`src/rtl/register_file_2r1w_pkg.sv`:
```
// ============================================================================
//  Module      : register_file_2r1w_pkg
//  Description : Shared sizing helpers and the byte-merge primitive used by
//                the register file write path and both read-port bypasses.
//  Contents    : rf_be_w()       - byte lanes in a word of a given width
//                rf_depth()      - entries for a given address width
//                rf_merge_byte() - select new or old byte under one enable
//  Revision    : 1.0 - initial release
// ============================================================================
`default_nettype none

package register_file_2r1w_pkg;

   localparam int RF_BYTE_W = 8;

   // Byte lanes per word; DATA_W is checked to be a whole number of bytes
   // at elaboration of the top.
   function automatic int rf_be_w(input int data_w);
      return data_w / RF_BYTE_W;
   endfunction

   function automatic int rf_depth(input int addr_w);
      return 1 << addr_w;
   endfunction

   // One lane of the old/new merge. Words are merged by applying this lane by
   // lane, so the write path and the bypass paths cannot disagree.
   function automatic logic [RF_BYTE_W-1:0] rf_merge_byte(
      input logic [RF_BYTE_W-1:0] old_byte,
      input logic [RF_BYTE_W-1:0] new_byte,
      input logic                 en
   );
      return en ? new_byte : old_byte;
   endfunction

endpackage

`default_nettype wire

```
`src/rtl/register_file_2r1w_read_port.sv`:
```
// ============================================================================
//  Module      : register_file_2r1w_read_port
//  Description : One registered read port: write-first bypass against the
//                write port, clear-first and zero-register gating, and the
//                output data/valid register.
//  Ports       : clk, reset_n        - clock, async active-low reset
//                clear               - same-edge clear (read returns 0)
//                rd_en, read_addr    - read request
//                rd_word             - stored word at read_addr
//                we, write_addr,
//                byte_en, data_in    - write port, observed for bypass
//                data_out, valid     - registered read result
//  Revision    : 1.0 - initial release
// ============================================================================
`default_nettype none

module register_file_2r1w_read_port
   import register_file_2r1w_pkg::*;
#(
   parameter int DATA_W   = 16,
   parameter int ADDR_W   = 3,
   parameter int ZERO_REG = 0
) (
   input  logic                clk,
   input  logic                reset_n,
   input  logic                clear,
   input  logic                rd_en,
   input  logic [ADDR_W-1:0]   read_addr,
   input  logic [DATA_W-1:0]   rd_word,
   input  logic                we,
   input  logic [ADDR_W-1:0]   write_addr,
   input  logic [DATA_W/8-1:0] byte_en,
   input  logic [DATA_W-1:0]   data_in,
   output logic [DATA_W-1:0]   data_out,
   output logic                valid
);

   localparam int BE_W = rf_be_w(DATA_W);

   logic              w_hit;
   logic              w_zero;
   logic [DATA_W-1:0] w_merged;
   logic [DATA_W-1:0] w_next;

   always_comb begin
      w_hit    = we && (write_addr == read_addr);
      w_merged = rd_word;
      for (int i = 0; i < BE_W; i++) begin
         w_merged[8*i +: 8] = rf_merge_byte(rd_word[8*i +: 8], data_in[8*i +: 8],
                                            w_hit && byte_en[i]);
      end
      // Clear wins over everything on the same edge; register 0 is gated even
      // under bypass so a discarded write never leaks through this port.
      w_zero = clear || ((ZERO_REG != 0) && (read_addr == '0));
      w_next = w_zero ? '0 : w_merged;
   end

   always_ff @(posedge clk or negedge reset_n) begin
      if (!reset_n) begin
         data_out <= '0;
         valid    <= 1'b0;
      end else begin
         valid <= rd_en;
         if (rd_en) begin
            data_out <= w_next;
         end
      end
   end

endmodule

`default_nettype wire

```
`src/rtl/register_file_2r1w.sv`:
```
// ============================================================================
//  Module      : register_file_2r1w
//  Description : 2**ADDR_W x DATA_W register file, one byte-masked write port
//                and two independent registered read ports with write-first
//                bypass, synchronous bulk clear and optional zero register.
//  Ports       : clk, reset_n                  - clock, async active-low reset
//                clear                         - zero all registers
//                we, write_addr, byte_en,
//                data_in                       - write port
//                rd_en_a, read_addr_a,
//                data_out_a, valid_a           - read port A
//                rd_en_b, read_addr_b,
//                data_out_b, valid_b           - read port B
//  Revision    : 1.0 - initial release
// ============================================================================
`default_nettype none

module register_file_2r1w
   import register_file_2r1w_pkg::*;
#(
   parameter int DATA_W   = 16,
   parameter int ADDR_W   = 3,
   parameter int ZERO_REG = 0
) (
   input  logic                clk,
   input  logic                reset_n,
   input  logic                clear,
   input  logic                we,
   input  logic [ADDR_W-1:0]   write_addr,
   input  logic [DATA_W/8-1:0] byte_en,
   input  logic [DATA_W-1:0]   data_in,
   input  logic                rd_en_a,
   input  logic [ADDR_W-1:0]   read_addr_a,
   output logic [DATA_W-1:0]   data_out_a,
   output logic                valid_a,
   input  logic                rd_en_b,
   input  logic [ADDR_W-1:0]   read_addr_b,
   output logic [DATA_W-1:0]   data_out_b,
   output logic                valid_b
);

   localparam int BE_W  = rf_be_w(DATA_W);
   localparam int DEPTH = rf_depth(ADDR_W);

   generate
      if ((DATA_W % 8) != 0) begin : g_data_w_check
         $error("register_file_2r1w: DATA_W must be a multiple of 8");
      end
   endgenerate

   logic [DATA_W-1:0] r_mem [DEPTH];
   logic [DATA_W-1:0] w_wr_word;
   logic              w_wr_en;

   always_comb begin
      w_wr_word = r_mem[write_addr];
      for (int i = 0; i < BE_W; i++) begin
         w_wr_word[8*i +: 8] = rf_merge_byte(r_mem[write_addr][8*i +: 8],
                                             data_in[8*i +: 8], byte_en[i]);
      end
      // An all-zero mask or a write to the hardwired zero register changes
      // nothing, so the storage enable is simply suppressed.
      w_wr_en = we && (byte_en != '0) &&
                !((ZERO_REG != 0) && (write_addr == '0));
   end

   always_ff @(posedge clk or negedge reset_n) begin
      if (!reset_n) begin
         for (int i = 0; i < DEPTH; i++) begin
            r_mem[i] <= '0;
         end
      end else if (clear) begin
         for (int i = 0; i < DEPTH; i++) begin
            r_mem[i] <= '0;
         end
      end else if (w_wr_en) begin
         r_mem[write_addr] <= w_wr_word;
      end
   end

   register_file_2r1w_read_port #(
      .DATA_W   (DATA_W),
      .ADDR_W   (ADDR_W),
      .ZERO_REG (ZERO_REG)
   ) u_port_a (
      .clk        (clk),
      .reset_n    (reset_n),
      .clear      (clear),
      .rd_en      (rd_en_a),
      .read_addr  (read_addr_a),
      .rd_word    (r_mem[read_addr_a]),
      .we         (we),
      .write_addr (write_addr),
      .byte_en    (byte_en),
      .data_in    (data_in),
      .data_out   (data_out_a),
      .valid      (valid_a)
   );

   register_file_2r1w_read_port #(
      .DATA_W   (DATA_W),
      .ADDR_W   (ADDR_W),
      .ZERO_REG (ZERO_REG)
   ) u_port_b (
      .clk        (clk),
      .reset_n    (reset_n),
      .clear      (clear),
      .rd_en      (rd_en_b),
      .read_addr  (read_addr_b),
      .rd_word    (r_mem[read_addr_b]),
      .we         (we),
      .write_addr (write_addr),
      .byte_en    (byte_en),
      .data_in    (data_in),
      .data_out   (data_out_b),
      .valid      (valid_b)
   );

endmodule

`default_nettype wire
```
`config.mk`:
```
export PLATFORM = ihp-sg13g2
export DESIGN_NAME = register_file_2r1w
export DESIGN_NICKNAME = d
export VERILOG_FILES = /design/src/rtl/register_file_2r1w_pkg.sv /design/src/rtl/register_file_2r1w_read_port.sv /design/src/rtl/register_file_2r1w.sv
export SDC_FILE = /design/constraint.sdc
export NUM_CORES = 1
export LEC_CHECK = 0
export BUFFER_PORTS_ARGS = -buffer_cell sg13g2_buf_2
export CORE_MARGIN = 20
export CORE_UTILIZATION = 35
export CTS_BUF_LIST = sg13g2_buf_8
export DETAILED_ROUTE_END_ITERATION = 8
export GPL_TIMING_DRIVEN = 0
export PLACE_DENSITY = 0.57
export REMOVE_ABC_BUFFERS = 1
export SLEW_MARGIN = 20
export SYNTH_ARGS = -nofsm -noshare
export SYNTH_HDL_FRONTEND = slang
export SYNTH_SLANG_ARGS = --single-unit
```
`constraint.sdc`:
```
create_clock -name clk -period 1.4 [get_ports clk]
set_input_delay 0.14 -clock clk [delete_from_list [all_inputs] [get_ports clk]]
set_output_delay 0.14 -clock clk [all_outputs]
set_load 0.1 [all_outputs]
```
==> Word level (Yosys, flattened, before mapping) <==
Cells that the tools add are included.
{ "totals": {"ff_bits": 162, "input_bits": 33, "out_inout_bits": 34, "word_cells": 53} }
{ "classes": {"n_reduce_logical": 10, "n_bitwise": 3, "mux": 22, "n_eq_ne": 2, "magnitude_cmp": 4} }
{ "ops": {"columns": ["operator", "count"], "rows": [
  ["$mux 128", 2],
  ["$bmux 16 s3", 3],
  ["$mux 16", 9],
  ["$bwmux 128", 1],
  ["$demux 16 s3", 1],
  ["$mux 8", 6],
  ["$ge 4x4->1 const B", 3],
  ["$not 3->4", 3],
  ["$logic_and 1x1->1", 8],
  ["$eq 3x3->1", 2],
  ["$lt 4x1->1 const B", 1],
  ["$reduce_bool 2->1", 2]
]} }

==> Longest topological paths before layout <==
Gate-level depths: netlist of run 1.
{ "logic_depth": {"ltp_word": 8, "ltp_mapped": 9, "mapped_depth_nobuf": 5} }

==> Hierarchy <==
From an unflattened synthesis of run 1, not the netlist that was laid out.
{ "unflattened": {"hier_cells": 984, "area_unflattened_um2": 18593.3} }
{ "modules_own_cells": {"columns": ["module", "n_inst", "area_per_inst_um2", "seq_area_each_um2", "cells_each"], "rows": [
  ["register_file_2r1w", 1, 14946.3, 6270.6, 796],
  ["register_file_2r1w_read_port", 2, 1823.5, 832.8, 94]
]} }

==> Worst setup path before layout of run 1 <==
No wires, ideal clock.
{ "synth_path": {"path_kind": "input to register", "start": "in read_addr_b[0]", "end": "reg u_port_b.data_out[10]", "n_path_buf": 2, "arrival_time_ns": 1.008, "required_time_ns": 1.279, "slack_ns": 0.272, "stages": 6, "setup_ns": 0.121, "path_cell_list": "buf_2 -> buf_2 -> mux4_1 -> mux2_1 -> a221oi_1 -> inv_1"} }
{ "synth_via": {"elab_chain_cells": 6, "word_cells_on_any_way": 9, "cone_classes": "1 x eq/ne; 5 x mux; 1 x bitwise; 2 x reduce/logical"} }
{ "synth_lines": {"columns": ["element", "line_no", "text"], "rows": [
  ["from (decl)", "register_file_2r1w.sv:37", "input logic [ADDR_W-1:0] read_addr_b,"],
  ["$not 3->4 (implied by the code)", "register_file_2r1w.sv:110", ".rd_word (r_mem[read_addr_b]),"],
  ["$bmux 16 s3", "register_file_2r1w.sv:110", null],
  ["$mux 16 (implied by the code) (2 in series)", "register_file_2r1w.sv:110", null],
  ["$mux 8 *", "register_file_2r1w_pkg.sv:33", "return en ? new_byte : old_byte;"],
  ["$mux 16 *", "register_file_2r1w_read_port.sv:55", "w_next = w_zero ? '0 : w_merged;"],
  ["to (signal assigned)", "register_file_2r1w_read_port.sv:65", "data_out <= w_next;"],
  ["to (decl)", "register_file_2r1w_read_port.sv:34", "output logic [DATA_W-1:0] data_out,"]
]} }
Every way passes the cells marked *; elsewhere a longest branch is shown, timed or not. The select of a mux whose other input is x is not followed.
A chain may end at the register's enable or synchronous reset.

==> Final worst setup path of run 1 <==
{ "layout_path": {"start": "in byte_en[0]", "end": "reg r_mem[34] in the netlist's numbering"} }
{ "layout_via": {"elab_chain_cells": 4, "word_cells_on_any_way": 7, "cone_classes": "4 x mux; 3 x reduce/logical"} }
{ "layout_lines": {"columns": ["element", "line_no", "text"], "rows": [
  ["from (decl)", "register_file_2r1w.sv:30", "input logic [DATA_W/8-1:0] byte_en,"],
  ["$mux 8", "register_file_2r1w_pkg.sv:33", null],
  ["$bwmux 128", "register_file_2r1w.sv:77", "r_mem[write_addr] <= w_wr_word;"],
  ["$mux 128", "register_file_2r1w.sv:76", "end else if (w_wr_en) begin"],
  ["$mux 128", "register_file_2r1w.sv:72", "end else if (clear) begin"],
  ["to (signal, indexed assignment)", "register_file_2r1w.sv:77", null],
  ["to (decl)", "register_file_2r1w.sv:51", "logic [DATA_W-1:0] r_mem [DEPTH];"]
]} }
Several ways; a longest one is shown, not always the timed one. The select of a mux whose other input is x is not followed.

==> out/metrics.csv, run 1 <==
stage,metric,value,unit
outcome,outcome,"finished, violations left",
outcome,failing checks,"max-fanout violations, negative setup slack",
clock_network,H-tree levels,5,
sta,fin crit period,1.410,ns
floorplan,Rows,58,
synthesis,Syn Std Cell Area,17690,um^2
synthesis,average instance area after synthesis,18.92,um^2
final_layout,most frequent cells in the layout,"o21ai_1, dfrbpq_1, nand2_1",
sta,Worst slew margin,0.8224,
sta,pins over their fanout limit,1,
sta,crit share post-route,1.007,
critical_path,Crit. End Element,register,
critical_path,CP peak stage delay,0.21,ns
drt,TritonRoute pass-1 iters,5,
sta,fin. max-slew vios,0,
placement,Port Buffer Count,66,
final_layout,layout overhead on the synthesized area,12.45,%
critical_path,Buf/Inv on CP,5,
critical_path,critical-path cell list,"buf_2, buf_2, buf_2, o21ai_1, nor2_2, a21oi_2, buf_4, buf_4, nand2_1, o21ai_1",
synthesis,Synth top area share,0.4487,
sta,Slew @ Worst Pin,0.4454,ns
pwr,Pleak,1952,nW
synthesis,post-synth top area cell,dfrbpq_1,
sta,top achievable clock speed,709.2,MHz
final_layout,Inserted Diodes,0,
critical_path,Crit Path Class,in2reg,
final_layout,final core utilization,0.4039,
placement,Setup WS pre-CTS,-1.566,ns
critical_path,slowest CP cell,buf_4,
grt,GRT Overall Usage,0.09570,
pwr,PwrDens,585.5,nW/um^2
floorplan,Die Y,264.8,um
synthesis,"Seq/Total Area, Yosys",0.4487,
placement,placed cell area,18160,um^2
grt,initial antenna violation count,0,
clock_network,CTS tree,built,
clock_network,Max Root-Sink Buffers,3,
sta,clock skew,0.006406,ns
synthesis,Netlist cell types,31,
sta,Finish-stage setup viols,1,
drt,"antenna viol nets, final",0,
drt,1st-iter DRT viols,661,
clock_network,clock sinks,162,
critical_path,"delay-heaviest family, CP",buffers and inverters,
clock_network,Skew-Pair Late Insertion Delay,0.31,ns
pwr,worst vdd ir,0.01384,V
floorplan,Ports,67,
flow_run,Max-Cap Viols,0,
drt,wire per inst,47.00,um
floorplan,total core area,49250,um^2
final_layout,"most common cell after layout, fill and taps aside",o21ai_1,
drt,vias per cell,7.927,
clock_network,clk slew on worst S/H paths,0.03,ns
synthesis,largest cells by area after synthesis,"dfrbpq_1, mux4_1, o21ai_1, nand2_1, mux2_1",
synthesis,predominant post-synthesis flop cell,dfrbpq_1,
grt,total global routing overflow,0,
critical_path,"Top cell by count, worst path",buf_2,
floorplan,die footprint,70130,um^2
floorplan,DIE WIDTH,264.8,um
floorplan,Initial Utilization,0.3592,
sta,Hold Worst Slack,0.04621,ns
critical_path,Critical Path Source Type,primary input,
grt,vias in the first global route,8398,
synthesis,Gate Count Post-Synth,935,
drt,WL final,51890,um
final_layout,post-route cell area,19890,um^2
critical_path,crit path DAT,1.58,ns
sta,Final WS setup,-0.01004,ns
synthesis,yosys warns,1,
drt,DR vias,8751,
placement,Final Wtd Congestion,0.4641,
grt,largest net degree at the start of global routing,17,
placement,hpwl dp,37190,um
drt,DRC viols,0,
synthesis,Seq cells post-synth,162,
floorplan,n_taps,0,
clock_network,CTS Buf Count,49,
critical_path,critical path peak fanout,8,
grt,first-pass GRT wire length,72730,um
sta,Sum Neg Setup Slack,-0.01004,ns
clock_network,CTS Root Cell,buf_8,
sta,Final Hold Fails,0,
final_layout,final net count,1137,
critical_path,worst path required time,1.57,ns
min_path,HP Class,in2reg,
final_layout,share of layout cells above drive strength 1,0.2038,
cell usage after synthesis, types with 6 or more instances:
cell,count
a21o_1,15
a21oi_1,31
a21oi_2,9
a221oi_1,23
a22oi_1,42
and2_1,12
buf_1,19
buf_2,38
buf_4,14
buf_8,11
dfrbpq_1,162
inv_1,17
mux2_1,38
mux4_1,69
nand2_1,133
nand2_2,8
nand2b_1,19
nand3_1,16
nor2_1,16
nor2b_1,41
o21ai_1,170
xor2_1,6
per-layer routing:
metal,global-route usage,routed length [um]
Metal2,0.2221,24240
Metal3,0.1561,23680
Metal4,0.01151,3733
Metal5,0.0006926,237
per-stage QoR:
stage | power [mW] | instances
floorplan | 6.984 | 850
global placement | 7.493 | 916
detailed placement | 7.556 | 1047
CTS | 11.59 | 1104
global route | 11.87 | 1104
finish | 11.65 | 1104
kinds of logic (layout without fill, tap and decap cells):
kind of cell	after synthesis	after routing	synth area share
AO/OA/AOI/OAI	290	290	0.1659
XOR/XNOR	6	6	0.004924
buffers and inverters	104	273	0.06719
flip-flops	162	162	0.4487
multiplexers	107	107	0.1876
AND/OR/NAND/NOR	266	266	0.1258
sequential cells by signal (all words and copies together), names as in the netlist:
register	cells
u_port_b.data_out	16
u_port_a.data_out	16
u_port_a.valid	1
u_port_b.valid	1
r_mem	128
worst min-delay path, delay by kind of cell:
family	cells	cell delay (ns)
buffers and inverters	1	0.07
AOI/OAI and AO/OA	2	0.11
layout make-up:
cell class	count	area, um^2
Fill cell	2985	29360
Timing Repair Buffer	203	2096
Inverter	19	110.7
Clock inverter	2	10.89
Sequential cell	162	7936
Clock buffer	49	1156
Multi-Input combinational cell	669	8584
path summary, 6_finish.rpt:
path / startpoint / endpoint / slack [ns] / depth (start not counted)
setup reg to reg: r_mem[39]$_DFFE_PN0P_ / r_mem[23]$_DFFE_PN0P_ / 0.35 / 5
setup / recovery: byte_en[0] / r_mem[34]$_DFFE_PN0P_ / -0.01 / 10
hold reg to reg: r_mem[118]$_DFFE_PN0P_ / r_mem[118]$_DFFE_PN0P_ / 0.31 / 2
hold / removal: data_in[0] / u_port_a.data_out[0]$_DFFE_PN0P_ / 0.05 / 3
min in group asynchronous: reset_n / r_mem[69]$_DFFE_PN0P_ / 0.24 / 2
max in group asynchronous: reset_n / r_mem[21]$_DFFE_PN0P_ / 0.53 / 4
where the power goes:
| part | internal (mW) | switching, mW | total [mW] |
|---|---|---|---|
| Combinational | 0.478 | 0.707 | 1.19 |
| Clock | 2.57 | 1.49 | 4.05 |
| Sequential | 6.37 | 0.0431 | 6.41 |
timing repair:
| item | in CTS | in global routing |
|---|---|---|
| hold buffers | 1 | 0 |
| hold endpoints to repair | 1 | 0 |
| gates resized for setup | 96 | 24 |
| pin swaps | 5 | 4 |
| setup endpoints to repair | 160 | 119 |
| setup buffers | 9 | 2 |
No activity file was read; power rests on OpenSTA's default activity.
==> run 2: changes to the inputs <==
Settings changed: ABC_AREA set to 1, PLACE_DENSITY 0.57 to 0.56.
==> out/metrics.csv, run 2 <==
stage,metric,value,unit,change
outcome,outcome,"finished, violations left",,
outcome,failing checks,max-fanout violations,,
pwr,total power,12.07,mW,+3.6%
sta,pins over their fanout limit,1,,unchanged
critical_path,R2R Path Start,r_mem[3]$_DFFE_PN0P_,,
critical_path,R2R cell count,6,,+1
placement,Final Wtd Congestion,0.5012,,+8.0%
grt,Metal2 Resource Use GR,0.2536,,+0.03147
final_layout,max reg flops,128,,unchanged
placement,placed cell area,20630,um^2,+14%
critical_path,"Top cell by count, worst path",buf_2,,
final_layout,Inserted Diodes,0,,unchanged
drt,WL final,69690,um,+34%
drt,DR vias,12460,,+42%
synthesis,synth cell count leaders,"nand2_1, nand3_1, dfrbpq_1",,
pwr,PwrDens,533.5,nW/um^2,-8.9%
pwr,sequential power share,0.536,,-0.014
sta,Final WS setup,0.002322,ns,+0.01236 ns
final_layout,post-route cell area,22630,um^2,+14%
sta,top achievable clock speed,715.5,MHz,+0.88%
synthesis,most numerous cell in the Yosys netlist,nand2_1,,
critical_path,Critical Path Source Type,primary input,,
min_path,worst hold endpoint,u_port_b.data_out[15]$_DFFE_PN0P_,,
grt,vias in the first global route,11680,,+39%
synthesis,Netlist cell types,26,,-16%
pwr,switching power share of the total,0.2242,,+0.03226
drt,"antenna viol nets, final",0,,unchanged
sta,Finish-stage setup viols,0,,-1
critical_path,worst path required time,1.59,ns,+0.02 ns
grt,first-pass GRT wire length,97780,um,+34%
clock_network,clk slew on worst S/H paths,0.03,ns,about the same
critical_path,CP peak stage delay,0.24,ns,+0.03 ns
synthesis,Synth top area share,0.3890,,-0.05968
pwr,Clock Power Share,0.341,,-0.007
sta,Slew @ Worst Pin,0.4188,ns,-0.02658 ns
critical_path,critical path peak fanout,8,,unchanged
critical_path,slowest CP cell,buf_2,,
final_layout,final core utilization,0.3943,,-0.009624
drt,1st-iter DRT viols,926,,+40%
critical_path,crit path DAT,1.59,ns,about the same
floorplan,Die Y,281.4,um,+6.3%
grt,largest net degree at the start of global routing,17,,unchanged
critical_path,Crit. End Element,register,,
critical_path,FF-to-FF setup slack,0.38,ns,+0.03 ns
min_path,Worst Hold Launch,data_in[15],,
grt,initial antenna violation count,0,,unchanged
clock_network,CTS tree,built,,
floorplan,n_taps,0,,unchanged
grt,Metal4 Track Usage GR,0.01753,,+0.006019
grt,GRT Metal3 Usage,0.1911,,+0.03494
pwr,Net Switching,2.706,mW,+21%
sta,fin crit period,1.398,ns,-0.01236 ns
critical_path,worst r2r dst,r_mem[83]$_DFFE_PN0P_,,
floorplan,Rows,63,,+8.6%
floorplan,DIE WIDTH,281.4,um,+6.3%
synthesis,yosys warns,1,,unchanged
pwr,Pleak,2259,nW,+16%
drt,DRC viols,0,,unchanged
clock_network,Max Root-Sink Buffers,3,,unchanged
placement,Port Buffer Count,66,,unchanged
synthesis,Gate Count Post-Synth,1649,,+76%
final_layout,most frequent cells in the layout,"nand2_1, nand3_1, dfrbpq_1",,
pwr,internal cell power,9.362,mW,-0.50%
clock_network,CTS Root Cell,buf_8,,
critical_path,critical-path cell list,"buf_2, buf_8, inv_8, buf_2, nor3_2, buf_2, a21oi_2, buf_2, buf_2, nand2_1, nand2_1",,
final_layout,Regs by FF count,"r_mem: 128 flops, u_port_a.data_out: 16 flops, u_port_b.data_out: 16 flops",,
final_layout,"most common cell after layout, fill and taps aside",nand2_1,,
sta,clock skew,0.009568,ns,+0.003162 ns
grt,GRT Overall Usage,0.1135,,+0.01785
grt,GRT Max-Usage Layer,Metal2,,
sta,Final Hold Fails,0,,unchanged
final_layout,share of layout cells above drive strength 1,0.1339,,-0.06992
pwr,worst vdd ir,0.02194,V,+59%
sta,Hold Worst Slack,0.1033,ns,+0.05711 ns
sta,fin. max-slew vios,0,,unchanged
critical_path,Buf/Inv on CP,7,,+2
clock_network,CTS Buf Count,49,,unchanged
floorplan,die footprint,79210,um^2,+13%
placement,Setup WS pre-CTS,-1.775,ns,-0.2091 ns
final_layout,Filler cells,3759,,+26%
clock_network,clock sinks,162,,unchanged
floorplan,Ports,67,,unchanged
final_layout,Biggest register,r_mem,,
final_layout,final net count,1863,,+64%
final_layout,footprint of the multi-input gates,10240,um^2,+19%
sta,crit share post-route,0.9983,,-0.008828
min_path,HP Class,in2reg,,
final_layout,Sequential Area,7936,um^2,unchanged
drt,TritonRoute pass-1 iters,5,,unchanged
clock_network,H-tree levels,5,,unchanged
sta,Worst slew margin,0.8330,,+0.01060
synthesis,average instance area after synthesis,12.37,um^2,-35%
drt,vias per cell,6.807,,-14%
synthesis,Seq cells post-synth,162,,unchanged
critical_path,Crit Path Class,in2reg,,
clock_network,Skew-Pair Late Insertion Delay,0.31,ns,about the same
synthesis,Syn Std Cell Area,20400,um^2,+15%
floorplan,Initial Utilization,0.3556,,-0.003634
drt,wire per inst,38.08,um,-19%
critical_path,"delay-heaviest family, CP",buffers and inverters,,
flow_run,Max-Cap Viols,0,,unchanged
floorplan,total core area,57380,um^2,+17%
pwr,combinational share of power,0.123,,+0.021
synthesis,predominant post-synthesis flop cell,dfrbpq_1,,
placement,hpwl dp,50190,um,+35%
synthesis,largest cells by area after synthesis,"dfrbpq_1, nand2_1, nand3_1, nor2_1, o21ai_1",,
grt,total global routing overflow,0,,unchanged
final_layout,layout overhead on the synthesized area,10.89,%,
synthesis,"Seq/Total Area, Yosys",0.3890,,-0.05968
min_path,hold path depth,5,,+2
synthesis,post-synth top area cell,dfrbpq_1,,
## run 2: how the worst max path moves through the flow
stage | cells past startpoint | endpoint | from
final | 11 | r_mem[105]$_DFFE_PN0P_ | write_addr[0]
after global routing | 11 | r_mem[77]$_DFFE_PN0P_ | byte_en[0]
after CTS | 12 | u_port_a.data_out[9]$_DFFE_PN0P_ | read_addr_a[2]
after detailed placement | 11 | r_mem[63]$_DFFE_PN0P_ | write_addr[0]
after global placement | 5 | r_mem[54]$_DFFE_PN0P_ | write_addr[0]
after floorplan | 5 | r_mem[53]$_DFFE_PN0P_ | write_addr[2]
## run 2: cells by family after synthesis
logic type	after synthesis	share of synthesized area
DFF	162	0.3890
and+or+nand+nor	1078	0.4211
xor gates and xnor gates	4	0.002846
AOI/OAI and AO/OA	168	0.07710
buffers and inverters	237	0.1100
## run 2: layer usage
metal,vias up,routed length [um]
Metal5,-,242
Metal4,24,7333
Metal3,763,32670
Metal2,5889,29450
Metal1,5780,-
## run 2: repair_timing
item                                    CTS  global route
endpoints found under the setup margin  160           150
setup buffers                            16            11
gates resized for setup                 111            37
gates cloned                              0             0
hold buffers                              1             0
endpoints found under the hold margin     1             0
pin swaps                                 7             8
## run 2: worst min-delay path: cells and delay by family
kind	cells	cell delay [ns]
simple gates	3	0.13
buf+inv	1	0.07
compound gates	1	0.04
## run 2: layout make-up
class / instances / share of cell area
Clock buffer: 49 / 0.05108
Clock inverter: 2 / 0.0004812
Inverter: 100 / 0.02542
Multi-Input combinational cell: 1250 / 0.4528
Sequential cell: 162 / 0.3508
Timing Repair Buffer: 267 / 0.1195
## run 2: power groups by stage
stage	sequential [mW]	clock (mW)	combinational [mW]
finish	6.48	4.11	1.48
global route	6.48	4.31	1.57
CTS	6.47	4.10	1.42
detailed placement	6.53	0	1.36
global placement	6.56	0	1.22
floorplan	6.77	0	0.419
## run 2: stage by stage
stage,std cells,TNS (ns)
floorplan,1512,0
global placement,1578,-406.48
detailed placement,1757,-168.03
CTS,1819,0
global route,1830,-0.004607
finish,1830,0
==> run 3: changes to the inputs <==
==> constraint.sdc (replaced) <==
create_clock -name clk -period 1.4 [get_ports clk]
set_input_delay 0.21 -clock clk [delete_from_list [all_inputs] [get_ports clk]]
set_output_delay 0.21 -clock clk [all_outputs]
set_load 0.1 [all_outputs]
==> out/metrics.csv, run 3 (same netlist as run 2, synthesis figures left out) <==
stage,metric,value,unit,change
outcome,outcome,"finished, violations left",,
outcome,failing checks,max-fanout violations,,
critical_path,Buf/Inv on CP,7,,unchanged
final_layout,layout overhead on the synthesized area,12.03,%,
grt,vias in the first global route,11740,,+0.47%
floorplan,total core area,57380,um^2,unchanged
final_layout,Sequential Area,7936,um^2,unchanged
sta,Finish-stage setup viols,0,,unchanged
grt,initial antenna violation count,0,,unchanged
sta,fin. max-slew vios,0,,unchanged
clock_network,clk slew on worst S/H paths,0.03,ns,about the same
grt,total global routing overflow,0,,unchanged
critical_path,"delay-heaviest family, CP",buffers and inverters,,
critical_path,crit path DAT,1.58,ns,about the same
pwr,Pleak,2252,nW,-0.30%
final_layout,"most common cell after layout, fill and taps aside",nand2_1,,
critical_path,Crit Path Class,in2reg,,
min_path,HP Class,in2reg,,
sta,top achievable clock speed,719.4,MHz,+0.54%
final_layout,final net count,1867,,+0.21%
drt,wire per inst,38.11,um,about the same
clock_network,H-tree levels,5,,unchanged
drt,DRC viols,0,,unchanged
clock_network,CTS Root Cell,buf_8,,
critical_path,slowest CP cell,and3_1,,
clock_network,CTS Buf Count,49,,unchanged
final_layout,max reg flops,128,,unchanged
floorplan,n_taps,0,,unchanged
placement,Final Wtd Congestion,0.5012,,unchanged
grt,largest net degree at the start of global routing,17,,unchanged
placement,Port Buffer Count,66,,unchanged
sta,Sum Neg Setup Slack,0,ns,unchanged
floorplan,Ports,67,,unchanged
sta,fin crit period,1.390,ns,-0.007570 ns
floorplan,DIE WIDTH,281.4,um,unchanged
clock_network,Max Root-Sink Buffers,3,,unchanged
sta,Final Hold Fails,0,,unchanged
final_layout,Regs by FF count,"r_mem: 128 flops, u_port_a.data_out: 16 flops, u_port_b.data_out: 16 flops",,
sta,Slew @ Worst Pin,0.3936,ns,-0.02522 ns
floorplan,die footprint,79210,um^2,unchanged
critical_path,CP peak stage delay,0.20,ns,-0.04 ns
final_layout,share of layout cells above drive strength 1,0.1390,,+0.005161
sta,pins over their fanout limit,1,,unchanged
floorplan,Die Y,281.4,um,unchanged
final_layout,footprint of the multi-input gates,10240,um^2,unchanged
sta,Worst slew margin,0.8430,,+0.01006
grt,first-pass GRT wire length,98160,um,+0.40%
drt,WL final,69890,um,+0.29%
drt,"antenna viol nets, final",0,,unchanged
critical_path,Critical Path Source Type,primary input,,
critical_path,worst path required time,1.59,ns,about the same
grt,GRT Overall Usage,0.1139,,+0.0003577
drt,vias per cell,6.807,,about the same
clock_network,CTS tree,built,,
sta,Hold Worst Slack,0.05301,ns,-0.05030 ns
placement,hpwl dp,50190,um,unchanged
pwr,PwrDens,528.9,nW/um^2,-0.85%
final_layout,Filler cells,3744,,-0.40%
critical_path,critical path peak fanout,8,,unchanged
clock_network,Skew-Pair Late Insertion Delay,0.32,ns,about the same
floorplan,Rows,63,,unchanged
final_layout,most frequent cells in the layout,"nand2_1, nand3_1, dfrbpq_1",,
drt,TritonRoute pass-1 iters,5,,unchanged
floorplan,Initial Utilization,0.3556,,unchanged
sta,crit share post-route,0.9929,,-0.005407
critical_path,critical-path cell list,"buf_2, buf_8, buf_4, inv_2, a21oi_2, buf_2, and3_1, buf_8, buf_8, nand3_1, nand2_1",,
final_layout,Biggest register,r_mem,,
clock_network,clock sinks,162,,unchanged
critical_path,Crit. End Element,register,,
pwr,worst vdd ir,0.02206,V,+0.52%
flow_run,Max-Cap Viols,0,,unchanged
drt,DR vias,12480,,+0.22%
sta,clock skew,0.01046,ns,+0.0008937 ns
drt,1st-iter DRT viols,911,,-1.6%
critical_path,"Top cell by count, worst path",buf_8,,
final_layout,Inserted Diodes,0,,unchanged
run 3: through the flow:
stage                     instance area (um^2)  instances  setup WS [ns]  utilization  power [mW]
after global routing                     22860       1834     -0.0005508       0.3983       12.40
after floorplan                          18730       1512       -0.04333            -       7.185
after CTS                                22590       1834      0.0002478       0.3937       12.03
after global placement                   19330       1578         -1.981       0.3369       7.782
final                                    22860       1834       0.009891       0.3983       12.09
after detailed placement                 20630       1757         -1.845       0.3595       7.894
run 3: per-layer routing:
layer	vias to the layer above	global-route usage	wire length, um
Metal1	5794	-	-
Metal2	5887	0.2538	29570
Metal3	779	0.1917	32700
Metal4	24	0.01818	7453
Metal5	-	0	173
run 3: final cells by class:
cell class / instances / share of cell area
clock buffers: 49 / 0.05056
flip-flops and latches: 162 / 0.3472
inverters: 100 / 0.02524
repair buffers: 271 / 0.1284
multi-input cells: 1250 / 0.4482
clock inverters: 2 / 0.0004763
run 3: worst paths after layout:
| check | to | cells past startpoint | start | slack [ns] |
|---|---|---|---|---|
| max | r_mem[43]$_DFFE_PN0P_ | 11 | byte_en[0] | 0.01 |
| min | u_port_a.valid$_DFF_PN0_ | 1 | rd_en_a | 0.05 |
| max reg2reg | r_mem[14]$_DFFE_PN0P_ | 6 | r_mem[78]$_DFFE_PN0P_ | 0.44 |
| min reg2reg | u_port_b.data_out[1]$_DFFE_PN0P_ | 2 | u_port_b.data_out[1]$_DFFE_PN0P_ | 0.29 |
| max in group asynchronous | r_mem[41]$_DFFE_PN0P_ | 5 | reset_n | 0.22 |
| min in group asynchronous | u_port_b.valid$_DFF_PN0_ | 3 | reset_n | 0.54 |
run 3: report_power, final:
part,internal [mW],switching [mW]
clock,2.57,1.54
combinational,0.396,1.11
sequential,6.42,0.0540
run 3: repair_timing:
action / in CTS / in global routing
gates resized for setup: 135 / 41
pin swaps: 14 / 3
hold buffers: 0 / 0
setup endpoints to repair: 160 / 131
setup buffers: 32 / 3
run 3: worst reg2reg max path, delay by kind of cell (launching register included):
kind | cells | stage delay [ns]
AND/OR/NAND/NOR | 6 | 0.63
flip-flops | 1 | 0.20
